--- src/rtl/branch_pkg.sv ---
// Shared encodings for the branch resolve/predict unit: funct3 conditions and
// the 2-bit PHT counter states with their saturating update.
package branch_pkg;

    localparam logic [2:0] F3_EQ   = 3'b000;
    localparam logic [2:0] F3_NE   = 3'b001;
    localparam logic [2:0] F3_SLT  = 3'b010;
    localparam logic [2:0] F3_SLTU = 3'b011;
    localparam logic [2:0] F3_LT   = 3'b100;
    localparam logic [2:0] F3_GE   = 3'b101;
    localparam logic [2:0] F3_LTU  = 3'b110;
    localparam logic [2:0] F3_GEU  = 3'b111;

    typedef enum logic [1:0] {
        SNT = 2'b00,
        WNT = 2'b01,
        WT  = 2'b10,
        ST  = 2'b11
    } pht_state_e;

    function automatic pht_state_e pht_next(input pht_state_e s, input logic taken);
        pht_state_e n;
        case (s)
            SNT:     n = taken ? WNT : SNT;
            WNT:     n = taken ? WT  : SNT;
            WT:      n = taken ? ST  : WNT;
            default: n = taken ? ST  : WT;
        endcase
        return n;
    endfunction

endpackage

--- src/rtl/branch_cmp.sv ---
// Operand comparator: equality plus signed and unsigned less-than.
module branch_cmp #(
    parameter int unsigned XLEN = 32
) (
    input  logic [XLEN-1:0] a,
    input  logic [XLEN-1:0] b,
    output logic            eq,
    output logic            lt_s,
    output logic            lt_u
);

    assign eq   = (a == b);
    assign lt_s = ($signed(a) < $signed(b));
    assign lt_u = (a < b);

endmodule

--- src/rtl/branch_pred_unit.sv ---
// Branch resolve unit with a 2-bit PHT predictor, SLT/SLTU evaluation and a
// saturating mispredict counter. Registered results have one cycle of latency.
module branch_pred_unit
    import branch_pkg::*;
#(
    parameter int unsigned XLEN     = 32,
    parameter int unsigned IDX_BITS = 4,
    parameter int unsigned CNT_W    = 16
) (
    input  logic             i_clk,
    input  logic             i_rst,
    input  logic             i_valid,
    input  logic             i_stall,
    input  logic             i_branch,
    input  logic             i_slt,
    input  logic [2:0]       i_funct3,
    input  logic [XLEN-1:0]  i_rs1,
    input  logic [XLEN-1:0]  i_rs2,
    input  logic [XLEN-1:0]  i_pc,
    input  logic             i_pred_taken,
    input  logic [XLEN-1:0]  i_lookup_pc,
    output logic             o_lookup_taken,
    output logic             o_valid,
    output logic             o_PCSrc,
    output logic             o_mispredict,
    output logic [XLEN-1:0]  o_slt_data,
    output logic [CNT_W-1:0] o_mispred_cnt
);

    localparam int unsigned DEPTH = 2 ** IDX_BITS;

    logic                eq, lt_s, lt_u;
    logic                taken;
    logic                slt_bit;
    logic                acc_br;
    logic                acc_slt;
    logic                mispred;
    logic [IDX_BITS-1:0] wr_idx;
    logic [IDX_BITS-1:0] lk_idx;
    pht_state_e          lk_state;
    pht_state_e          pht [DEPTH];
    logic                unused_pc_bits;

    branch_cmp #(
        .XLEN (XLEN)
    ) u_cmp (
        .a    (i_rs1),
        .b    (i_rs2),
        .eq   (eq),
        .lt_s (lt_s),
        .lt_u (lt_u)
    );

    assign acc_br  = i_valid & i_branch & ~i_stall;
    assign acc_slt = i_valid & i_slt & ~i_branch & ~i_stall;
    assign mispred = acc_br & (taken != i_pred_taken);

    // funct3 010/011 are SLT encodings, so as branch conditions they resolve not-taken
    always_comb begin
        taken = 1'b0;
        case (i_funct3)
            F3_EQ:   taken = eq;
            F3_NE:   taken = ~eq;
            F3_LT:   taken = lt_s;
            F3_GE:   taken = ~lt_s;
            F3_LTU:  taken = lt_u;
            F3_GEU:  taken = ~lt_u;
            default: taken = 1'b0;
        endcase
    end

    always_comb begin
        slt_bit = 1'b0;
        case (i_funct3)
            F3_SLT:  slt_bit = lt_s;
            F3_SLTU: slt_bit = lt_u;
            default: slt_bit = 1'b0;
        endcase
    end

    assign wr_idx         = i_pc[IDX_BITS+1:2];
    assign lk_idx         = i_lookup_pc[IDX_BITS+1:2];
    assign lk_state       = pht[lk_idx];
    assign o_lookup_taken = lk_state[1];

    assign unused_pc_bits = ^{i_pc[XLEN-1:IDX_BITS+2], i_pc[1:0],
                              i_lookup_pc[XLEN-1:IDX_BITS+2], i_lookup_pc[1:0]};

    always_ff @(posedge i_clk) begin
        if (i_rst) begin
            o_valid       <= 1'b0;
            o_PCSrc       <= 1'b0;
            o_mispredict  <= 1'b0;
            o_slt_data    <= '0;
            o_mispred_cnt <= '0;
        end else if (!i_stall) begin
            o_valid      <= acc_br;
            o_PCSrc      <= acc_br & taken;
            o_mispredict <= mispred;
            o_slt_data   <= acc_slt ? XLEN'(slt_bit) : '0;
            if (mispred && (o_mispred_cnt != '1)) begin
                o_mispred_cnt <= o_mispred_cnt + CNT_W'(1);
            end
        end
    end

    // Lookup reads the array directly, so a same-cycle update is seen only next cycle
    always_ff @(posedge i_clk) begin
        if (i_rst) begin
            for (int unsigned i = 0; i < DEPTH; i++) begin
                pht[i] <= WNT;
            end
        end else if (acc_br) begin
            pht[wr_idx] <= pht_next(pht[wr_idx], taken);
        end
    end

endmodule

--- config.mk ---
export PLATFORM = ihp-sg13g2
export DESIGN_NAME = branch_pred_unit
export DESIGN_NICKNAME = d
export VERILOG_FILES = /design/src/rtl/branch_pkg.sv /design/src/rtl/branch_cmp.sv /design/src/rtl/branch_pred_unit.sv
export SDC_FILE = /design/constraint.sdc
export NUM_CORES = 1
export LEC_CHECK = 0
export ABC_AREA = 1
export ABC_CLOCK_PERIOD_IN_PS = 1700
export CAP_MARGIN = 10
export CORE_AREA = 25 25 143 146
export DETAILED_ROUTE_END_ITERATION = 6
export DIE_AREA = 0 0 168 171
export DONT_BUFFER_PORTS = 1
export PLACE_DENSITY = 0.74
export SLEW_MARGIN = 20
export SYNTH_ARGS = -nofsm -noshare
export SYNTH_HDL_FRONTEND = slang
export SYNTH_HIERARCHICAL = 1
export SYNTH_SLANG_ARGS = --single-unit
--- constraint.sdc ---
create_clock -name i_clk -period 1.7 [get_ports i_clk]
set_input_delay 0 -clock i_clk [delete_from_list [all_inputs] [get_ports i_clk]]
set_output_delay 0 -clock i_clk [all_outputs]
set_load 0.02 [all_outputs]
==> impl_metrics.yaml, run 1 <==
worst_setup_path:
  r2r-end: "o_mispred_cnt[9]$_SDFFE_PP0P_"
  cpMostUsedCell: "nand2_2"
  cpPeakStageDelay_ns: 0.13
  cp-startpoint: "i_rs1[30]"
  critPathSlowestCell: "nor4_2"
  crit_path_start_kind: "input port"
  crit_type: "in -> reg"
  rrSetupSlack_ns: 0.08
  critPathMaxFanout: 6
  crit_chain: "inv_2, nand2_2, inv_2, nor3_2, inv_1, nor4_2, inv_1, nor4_2, and2_1, buf_1, a221oi_1, nand2_1, nand2_2, nand2_2, nand3_1, nand3_1, nand2_2, nor2_2, buf_1, nand3_1, buf_1, a21oi_1"
  endpoint_kind: "register"
  worstRegToRegCells: 9
  worstPathArrival_ns: 1.75
  r2r_start: "o_mispred_cnt[3]$_SDFFE_PP0P_"
  worstPathRequired_ns: 1.81
final_layout:
  finalNetCount: 928
  fill_cells: 769
  drive_gt1_frac: 0.115
  area_delta_synth_final_pct: 16.9
  fin_util: 0.638
  multi_input_area_mm2: 0.00409
  n_antenna_cell: 0
  seq_area_mm2: 0.00255
sta:
  hold-worst-slack_ns: 0.0530
  min_period_over_period: 0.965
  rsz0062_at_grt: "true"
  fmax_ghz: 0.610
  timing.final.crit_period_ns: 1.64
  worstMarginPinSlew_ns: 0.337
  drv_fanout: 0
  skew_ns: 0.00669
  drv_slew: 0
  setup_viol: 0
  hold_viol_final: 0
  maxSlewHeadroom: 0.866
drt:
  ant_nets: 0
  wl_per_cell_um: 21.7
  vias_per_cell: 5.50
  routed_wl_mm: 17.2
  via_count: 4355
  drc: 0
  drt_pass1_iterations: 5
  drt_iter0_drc: 259
grt:
  overflow: 0
  grt_pass1_vias: 4124
  grt_max_degree: 31
  grt_util_all_layers: 0.0790
  grt_antenna_before_repair: 0
  grt_pass1_wl_mm: 26.1
cts:
  cts_tree: "done"
  cts_sinks: 52
  clockBufferDepth: 2
  cts_buffers: 9
  clkTransAtPathRegs_ns: 0.05
  clock_latency_ns: 0.23
  htreeDepth: 3
  cts_root_buf: "buf_4"
floorplan:
  dieArea_mm2: 0.0287
  fp.dieW_um: 168
  rows: 31
  die_h_um: 171
  start_util: 0.546
  n_tap_cell: 0
  ios: 190
  placeableCoreArea_mm2: 0.0137
yosys:
  synth_top_area_frac: 0.340
  synth_area_leaders: "dfrbpq_1 (34%), nor2_1 (9.2%), nand2_1 (8.9%)"
  yosysTopAreaCell: "dfrbpq_1"
  synth_cells: 653
  synth_warnings: 4
  synth_area_mm2: 0.00749
  syn_area_per_cell_um2: 11.5
  synth_seq_cells: 52
  post_synth_num_cell_types: 32
  ys_seq_area_frac: 0.340
placement:
  gp_congestion: 0.552
  dp_hpwl_mm: 14.3
  port_buffers: 0
worst_hold_path:
  holdPathEnd: "o_valid$_SDFFE_PP0N_"
  min_delay_path_depth: 3
  hp-class: "in -> reg"
  min-delay-start: "i_valid"
power:
  p_leak_nw: 339
  power_density_mw_per_mm2: 280
  ir_worst_vdd_uv: 3580
status:
  status: "finished, final reports clean"
flow_run:
  cap_violations: 0
cell usage in the layout, fill, tap and decap left out, types with 3 or more instances in the layout:
master,n
inv_1,98
nor2_1,89
buf_1,72
nand2_1,71
dfrbpq_1,52
tiehi,52
nand3_1,50
a21oi_1,44
o21ai_1,36
nand2_2,35
tielo,31
nor3_1,25
a22oi_1,21
nand2b_1,20
nor2b_1,14
buf_4,12
nor2_2,10
inv_2,8
buf_2,7
dlygate4sd3_1,6
nor3_2,5
nand4_1,5
xnor2_1,5
nor4_2,4
and2_1,3
nor2b_2,3
a21oi_2,3
critical path: cells and delay by family:
kind                   cells  cell delay (ns)
and+or+nand+nor           13             1.15
buffers and inverters      7             0.46
AOI/OAI and AO/OA          2             0.13
final cells by class:
cell class / count / area share
Sequential cell: 52 / 0.291
Timing Repair Buffer: 89 / 0.0858
Clock inverter: 4 / 0.00249
Clock buffer: 9 / 0.0149
Multi-Input combinational cell: 450 / 0.467
Inverter: 105 / 0.0697
Tie cell: 83 / 0.0688
synth_stat cells:
master	count
nand2_1	92
a221oi_1	2
nor4_1	2
tiehi	1
a21oi_1	44
dfrbpq_1	52
nor2b_1	17
a21oi_2	3
buf_4	1
xor2_1	1
nor4_2	4
nand4_1	5
tielo	1
nand2b_1	20
xnor2_1	5
buf_2	2
buf_8	2
nor2_1	95
nand3b_1	1
nor2_2	4
a21o_1	1
nand2_2	14
inv_4	2
buf_1	39
nor3_1	26
o21ai_1	36
inv_2	5
a22oi_1	21
nor3_2	4
nand3_1	50
inv_1	98
and2_1	3
where the power goes:
part | switching, mW | internal (mW)
registers | 0.00833 | 1.61
logic | 0.238 | 0.135
clock network | 0.259 | 0.202
total | 0.505 | 1.94
repair_timing:
item,in CTS,in global routing
endpoints found under the setup margin,0,50
hold buffers,6,0
resized for setup,0,41
setup buffers,0,9
hold endpoints to repair,34,0
how the worst max path moves through the flow:
| stage | end | slack [ns] |
|---|---|---|
| after floorplan | pht[0][0]$_SDFFCE_PN1P_ | 0.006 |
| after global placement | pht[10][0]$_SDFFCE_PN1P_ | -0.08 |
| after detailed placement | pht[14][0]$_SDFFCE_PN1P_ | -0.18 |
| after CTS | o_mispred_cnt[9]$_SDFFE_PP0P_ | 0.04 |
| after global routing | o_mispred_cnt[15]$_SDFFE_PP0P_ | -0.11 |
| final | o_mispred_cnt[15]$_SDFFE_PP0P_ | 0.06 |
flip-flops by register name, indices dropped and copies added (netlist names):
name,count
o_PCSrc,1
o_mispredict,1
o_valid,1
o_slt_data,1
pht,32
o_mispred_cnt,16
cell families after synthesis:
| kind of cell | Yosys count | synth area share |
|---|---|---|
| other cells | 2 | 0.00194 |
| flops | 52 | 0.340 |
| simple gates | 337 | 0.380 |
| compound gates | 107 | 0.139 |
| xor+xnor | 6 | 0.0116 |
| buf+inv | 149 | 0.127 |
through the flow:
stage               TNS (ns)  cells  cell area, µm²  total power [mW]  setup WS, ns
floorplan                  0    734            8080              1.89       0.00608
global placement       -2.17    759            8260              1.95       -0.0843
detailed placement     -6.23    759            8260              1.96        -0.180
CTS                        0    778            8510              2.43        0.0430
global route           -1.13    792            8750              2.55        -0.107
finish                     0    792            8750              2.45        0.0600
layer usage:
metal	vias to the layer above	GRT usage	wire (µm)
Metal5	-	0	0
Metal4	0	0.000159	665
Metal3	143	0.122	7370
Metal2	1908	0.204	9130
Metal1	2304	-	-
No activity file was read; power rests on OpenSTA's default activity.
==> run 2, diff against run 1 <==
- CORE_AREA: 25 25 143 146 -> 25 25 161 131
- DIE_AREA: 0 0 168 171 -> 0 0 186 156
==> run 2 against run 1 <==
Final area rose by 2.8%. Combinational power rose by 6.7%. Die area rose by 1.0%. Highest routed layer is now Metal5. Hold slack improved by 0.0095 ns. Sequential cell count did not move. Setup slack got worse by 0.028 ns.
==> impl_metrics.yaml, run 2 (synthesis results as in run 1) <==
placement:
  port_buffers: 0
  dpl.cell_count: 764
  dp_hpwl_mm: 14.6
  gp_congestion: 0.558
  pre_cts_slack_ns: -0.225
floorplan:
  die_h_um: 156
  n_tap_cell: 0
  ios: 190
  dieArea_mm2: 0.0290
  rows: 27
  start_util: 0.542
  fp.dieW_um: 186
  placeableCoreArea_mm2: 0.0138
grt:
  grt_max_degree: 31
  grt_util_all_layers: 0.0808
  grt_antenna_before_repair: 0
  grt_pass1_wl_mm: 26.7
  overflow: 0
  grt_pass1_vias: 4323
drt:
  ant_nets: 0
  routed-wl-metal3_mm: 8.39
  routed_wl_mm: 18.0
  wl_metal2_mm: 8.91
  wl_per_cell_um: 22.3
  vias_per_cell: 5.48
  drt_pass1_iterations: 4
  via_count: 4419
  drc: 0
  drt_iter0_drc: 261
  metal4_length_um: 679
power:
  power_density_mw_per_mm2: 276
  power_frac_seq: 0.650
  p_leak_nw: 331
  p_total_mw: 2.48
  switchingPower_mw: 0.521
  combPwrFrac: 0.160
  clockPowerShare: 0.189
  ir_worst_vdd_uv: 2650
  p_int_mw: 1.96
  switching_share: 0.210
final_layout:
  regMostFlops: "pht"
  reg_top3: "pht x32, o_mispred_cnt x16"
  instances_no_fill: 806
  n_antenna_cell: 0
  area_delta_synth_final_pct: 20.1
  finalNetCount: 942
  fin_util: 0.651
  largest_reg_flops: 32
  final_common_cell: "inv_1"
  layout_common_cells: "inv_1 (97), nor2_1 (88), buf_1 (84)"
  drive_gt1_frac: 0.129
sta:
  worstMarginPinSlew_ns: 0.310
  maxSlewHeadroom: 0.876
  drv_slew: 0
  rsz0062_at_grt: "true"
  drv_fanout: 0
  min_period_over_period: 0.981
  layout_setup_ws_ns: 0.0316
  fmax_ghz: 0.599
  skew_ns: 0.00816
  setup_viol: 0
  hold_viol_final: 0
  timing.final.crit_period_ns: 1.67
worst_setup_path:
  endpoint_kind: "register"
  worstPathRequired_ns: 1.80
  worstPathArrival_ns: 1.77
  crit_type: "in -> reg"
  cp-startpoint: "i_rs1[26]"
  rrSetupSlack_ns: 0.08
  crit_path_start_kind: "input port"
  r2r_start: "o_mispred_cnt[3]$_SDFFE_PP0P_"
  critPathMaxFanout: 6
cts:
  clkTransAtPathRegs_ns: 0.05
  cts_tree: "done"
  htreeDepth: 3
  cts_buffers: 9
  cts_root_buf: "buf_4"
  clockBufferDepth: 2
  cts_sinks: 52
  clock_latency_ns: 0.24
status:
  status: "finished, final reports clean"
flow_run:
  cap_violations: 0
worst_hold_path:
  min-delay-start: "i_valid"
  hp-class: "in -> reg"
-- run 2: cell count changes in the layout (fill, tap and decap cells not counted), moves of 2 or more --
| cell | delta |
|---|---|
| buf_1 | +12 |
| nor3_1 | -3 |
| nor3_2 | +3 |
| a21oi_2 | +5 |
| a21oi_1 | -5 |
| buf_8 | +5 |
| buf_4 | -2 |
-- run 2: timing repair --
action / in CTS / in global routing
hold endpoints to repair: 30 / 0
setup buffers: 1 / 17
hold buffers: 6 / 0
cloned: 0 / 0
resized for setup: 0 / 57
setup endpoints to repair: 13 / 49
pin swaps: 0 / 28
-- run 2: path summary, 6_finish.rpt --
kind,end,cells past startpoint
hold reg to reg,pht[15][1]$_SDFFCE_PN0P_,2
setup reg to reg,o_mispred_cnt[11]$_SDFFE_PP0P_,11
hold / removal,o_valid$_SDFFE_PP0N_,3
setup / recovery,pht[0][1]$_SDFFCE_PN0P_,24
-- run 2: metal layers --
| metal | part of all wire | track usage |
|---|---|---|
| Metal5 | 0.0019 | 0 |
| Metal4 | 0.038 | 0.00390 |
| Metal3 | 0.47 | 0.135 |
| Metal2 | 0.49 | 0.190 |
-- run 2: area by class of cell --
cell class / count / area [µm²]
sequential: 52 / 2550
fill: 763 / 4820
multi-input combinational: 450 / 4150
tie: 83 / 602
timing repair buffer: 103 / 918
inverter: 105 / 622
clock inverter: 4 / 21.8
clock buffer: 9 / 131
-- run 2: critical path, cell delays in order --
cell and delay (ns):
inv_8 0.02, nand2_2 0.04, nor2b_2 0.08, o21ai_1 0.07
a21oi_2 0.07, buf_1 0.08, nand3_1 0.04, nand3_1 0.09
nand2_1 0.05, a21oi_1 0.07, nor4_2 0.11, nand2_2 0.08
nand2_2 0.04, nand2_2 0.07, nand3_1 0.05, nand3_1 0.13
buf_1 0.11, nand2_2 0.04, buf_1 0.09, nand2_2 0.07
nand2_1 0.05, nand2_2 0.11, buf_8 0.11, o21ai_1 0.10
-- run 2: power groups by stage --
stage,clock (mW),combinational [mW],sequential (mW)
3_5_place_dp,0,0.329,1.64
5_1_grt,0.520,0.443,1.61
3_3_place_gp,0,0.319,1.64
6_report,0.469,0.398,1.61
4_1_cts,0.479,0.344,1.61
2_1_floorplan,0,0.258,1.64
-- run 2: per-stage QoR --
stage | setup TNS [ns] | area, µm² | hold WS [ns]
2_1_floorplan | 0 | 8080 | 0.110
3_3_place_gp | -3.28 | 8310 | 0.0801
3_5_place_dp | -7.19 | 8310 | 0.0791
4_1_cts | 0 | 8570 | 0.0496
5_1_grt | -2.78 | 9000 | 0.0507
6_report | 0 | 9000 | 0.0626
==> run 3, diff against run 2 <==
- ABC_AREA: 1 -> 0
- CTS_BUF_LIST: unset -> sg13g2_buf_8 sg13g2_buf_16
==> run 3 against run 2 <==
Sequential cell count stayed put. Power is 8.0% higher. Critical path depth is 8 lower. Synthesized cell count is 17% lower. Count of clock-buffer cells in the layout stayed put. Die area stayed put. Setup slack worse by 0.25 ns. Global-route usage is 0.055 points lower. The flow now finishes with violations (hold timing, setup timing). Highest routed layer unchanged. Final area is 0.71% lower. Wire length is 2.7% lower.
==> impl_metrics.yaml, run 3 <==
power:
  clockPowerShare: 0.259
  combPwrFrac: 0.138
  p_int_mw: 2.19
  power_density_mw_per_mm2: 300
  ir_worst_vdd_uv: 5060
  p_leak_nw: 346
  switching_share: 0.183
  switchingPower_mw: 0.491
  power_frac_seq: 0.603
status:
  status: "complete, but fails checks"
  violations: "hold timing, setup timing"
grt:
  grt_pass1_vias: 3982
  grt_max_degree: 58
  grt_util_all_layers: 0.0802
  grt_antenna_before_repair: 0
  overflow: 0
  grt_pass1_wl_mm: 26.8
sta:
  min_period_over_period: 1.13
  drv_slew: 0
  worstMarginPinSlew_ns: 0.332
  fmax_ghz: 0.521
  hold-worst-slack_ns: -0.115
  rsz0062_at_grt: "true"
  setup_viol: 49
  maxSlewHeadroom: 0.868
  hold_viol_final: 37
  skew_ns: 0.00254
  layout_setup_ws_ns: -0.219
  timing.final.crit_period_ns: 1.92
  drv_fanout: 0
worst_setup_path:
  critPathMaxFanout: 5
  rrSetupSlack_ns: 0.21
  endpoint_kind: "register"
  crit_chain: "nor2b_2, a221oi_1, a221oi_1, buf_1, nor3_2, a221oi_1, nor2_1, nor3_2, a21oi_2, xor2_1, xnor2_1, a221oi_1, nand4_1, buf_4, nor4_2, mux2_1"
  cpMostUsedCell: "a221oi_1"
  crit_path_start_kind: "input port"
  crit_type: "in -> reg"
  cp_num_buf_inv: 2
  r2r-end: "o_mispred_cnt[12]$_SDFFE_PP0P_"
  worstPathRequired_ns: 1.75
  r2r_start: "o_mispred_cnt[4]$_SDFFE_PP0P_"
  cpPeakStageDelay_ns: 0.21
  worstRegToRegCells: 6
  worstPathArrival_ns: 1.97
  critPathSlowestCell: "a221oi_1"
  crit_family: "compound AO/OA/AOI/OAI gates"
yosys:
  post_synth_num_cell_types: 35
  synth_warnings: 4
  synth_commonest_cells: "dfrbpq_1 (52), nor2_1 (50), a21oi_1 (46), nor2b_1 (45), buf_1 (44)"
  yosysTopAreaCell: "dfrbpq_1"
  syn_area_per_cell_um2: 13.9
  synth_area_mm2: 0.00750
  yosysMostFrequentCell: "dfrbpq_1"
  synth_cells: 539
  synth_top_area_frac: 0.340
  synth_seq_cells: 52
  synth_area_leaders: "dfrbpq_1 (34%), mux4_1 (6.6%), a21oi_1 (5.6%)"
  synthFlopType: "dfrbpq_1"
  ys_seq_area_frac: 0.340
drt:
  wl_per_cell_um: 26.3
  vias_per_cell: 6.01
  drt_iter0_drc: 265
  ant_nets: 0
  via_count: 4007
  drc: 0
  routed_wl_mm: 17.5
  drt_pass1_iterations: 4
final_layout:
  area_delta_synth_final_pct: 19.1
  drive_gt1_frac: 0.112
  finalNetCount: 803
  largest_reg_flops: 32
  fin_util: 0.647
  n_antenna_cell: 0
  layout_common_cells: "buf_1 (64), dfrbpq_1 (52), tiehi (52)"
  multi_input_area_mm2: 0.00462
  instances_no_fill: 667
  design_area_mm2: 0.00893
  final_common_cell: "buf_1"
  regMostFlops: "pht"
  reg_top3: "pht x32, o_mispred_cnt x16"
  seq_area_mm2: 0.00255
  fill_cells: 704
placement:
  gp_congestion: 0.587
  dp_hpwl_mm: 14.5
  dpl.cell_count: 640
  port_buffers: 0
  dpl_cell_area_mm2: 0.00828
floorplan:
  placeableCoreArea_mm2: 0.0138
  dieArea_mm2: 0.0290
  rows: 27
  die_h_um: 156
  n_tap_cell: 0
  start_util: 0.543
  fp.dieW_um: 186
  ios: 190
worst_hold_path:
  min_delay_path_depth: 1
  hp-class: "in -> reg"
  holdPathEnd: "o_mispred_cnt[4]$_SDFFE_PP0P_"
  min-delay-start: "i_rst"
flow_run:
  cap_violations: 0
cts:
  clock_latency_ns: 0.17
  postCtsHoldBufs: 2
  cts_root_buf: "buf_8"
  cts_sinks: 52
  cts_buffers: 9
  clockBufferDepth: 2
  htreeDepth: 3
  clkTransAtPathRegs_ns: 0.03
  cts_tree: "done"
[run 3: stage by stage]
| step | TNS, ns | worst slack (ns) | power, mW | hold slack, ns |
|---|---|---|---|---|
| final | -5.59 | -0.219 | 2.68 | -0.115 |
| after global routing | -15.01 | -0.438 | 2.78 | -0.124 |
| after CTS | -4.19 | -0.220 | 2.67 | -0.109 |
| after detailed placement | -14.65 | -0.436 | 1.96 | 0.0786 |
| after global placement | -11.39 | -0.321 | 1.95 | 0.0802 |
| after floorplan | -2.53 | -0.323 | 1.92 | 0.131 |
[run 3: metal layers]
layer	vias to the layer above	routed length (µm)	track usage	part of all wire
Metal5	-	21	0	0.0012
Metal4	3	507	0.000936	0.029
Metal3	107	8090	0.129	0.46
Metal2	1818	8910	0.198	0.51
Metal1	2079	-	-	-
[run 3: how the worst max path moves through the flow]
stage                          from                              to  slack, ns  cells after the start
final                     i_rs1[15]  o_mispred_cnt[12]$_SDFFE_PP0P_      -0.22                     16
after global routing      i_rs1[15]   o_mispred_cnt[7]$_SDFFE_PP0P_      -0.44                     18
after CTS                 i_rs1[15]  o_mispred_cnt[12]$_SDFFE_PP0P_      -0.22                     15
after detailed placement  i_rs1[15]   o_mispred_cnt[6]$_SDFFE_PP0P_      -0.44                     17
after global placement    i_rs1[15]   o_mispred_cnt[9]$_SDFFE_PP0P_      -0.32                     15
after floorplan           i_rs1[15]  o_mispred_cnt[10]$_SDFFE_PP0P_      -0.32                     14
[run 3: area by class of cell]
class                   count  area share
tie cells                  83      0.0674
clock inverters             4     0.00244
clock buffers               9      0.0238
multi-input cells         401       0.518
repair buffers             79      0.0796
inverters                  39      0.0238
flip-flops and latches     52       0.285
[run 3: cells by family (layout without fill, tap and decap cells)]
family / after synthesis / in the layout / synth area share
compound gates: 104 / 104 / 0.141
other cells: 2 / 83 / 0.00194
flops: 52 / 52 / 0.340
mux: 31 / 31 / 0.110
buf+inv: 84 / 131 / 0.0721
xor+xnor: 14 / 14 / 0.0271
simple gates: 252 / 252 / 0.309
[run 3: what timing repair did]
| item | in CTS | in global routing |
|---|---|---|
| setup buffers | 7 | 7 |
| hold endpoints to repair | 12 | 11 |
| resized for setup | 28 | 21 |
| endpoints found under the setup margin | 49 | 51 |
| pin swaps | 34 | 21 |
[run 3: power groups by stage]
stage | logic, mW | clock network, mW | registers (mW)
floorplan | 0.291 | 0 | 1.63
global placement | 0.318 | 0 | 1.63
detailed placement | 0.326 | 0 | 1.63
CTS | 0.343 | 0.708 | 1.62
global route | 0.408 | 0.760 | 1.62
finish | 0.370 | 0.694 | 1.62
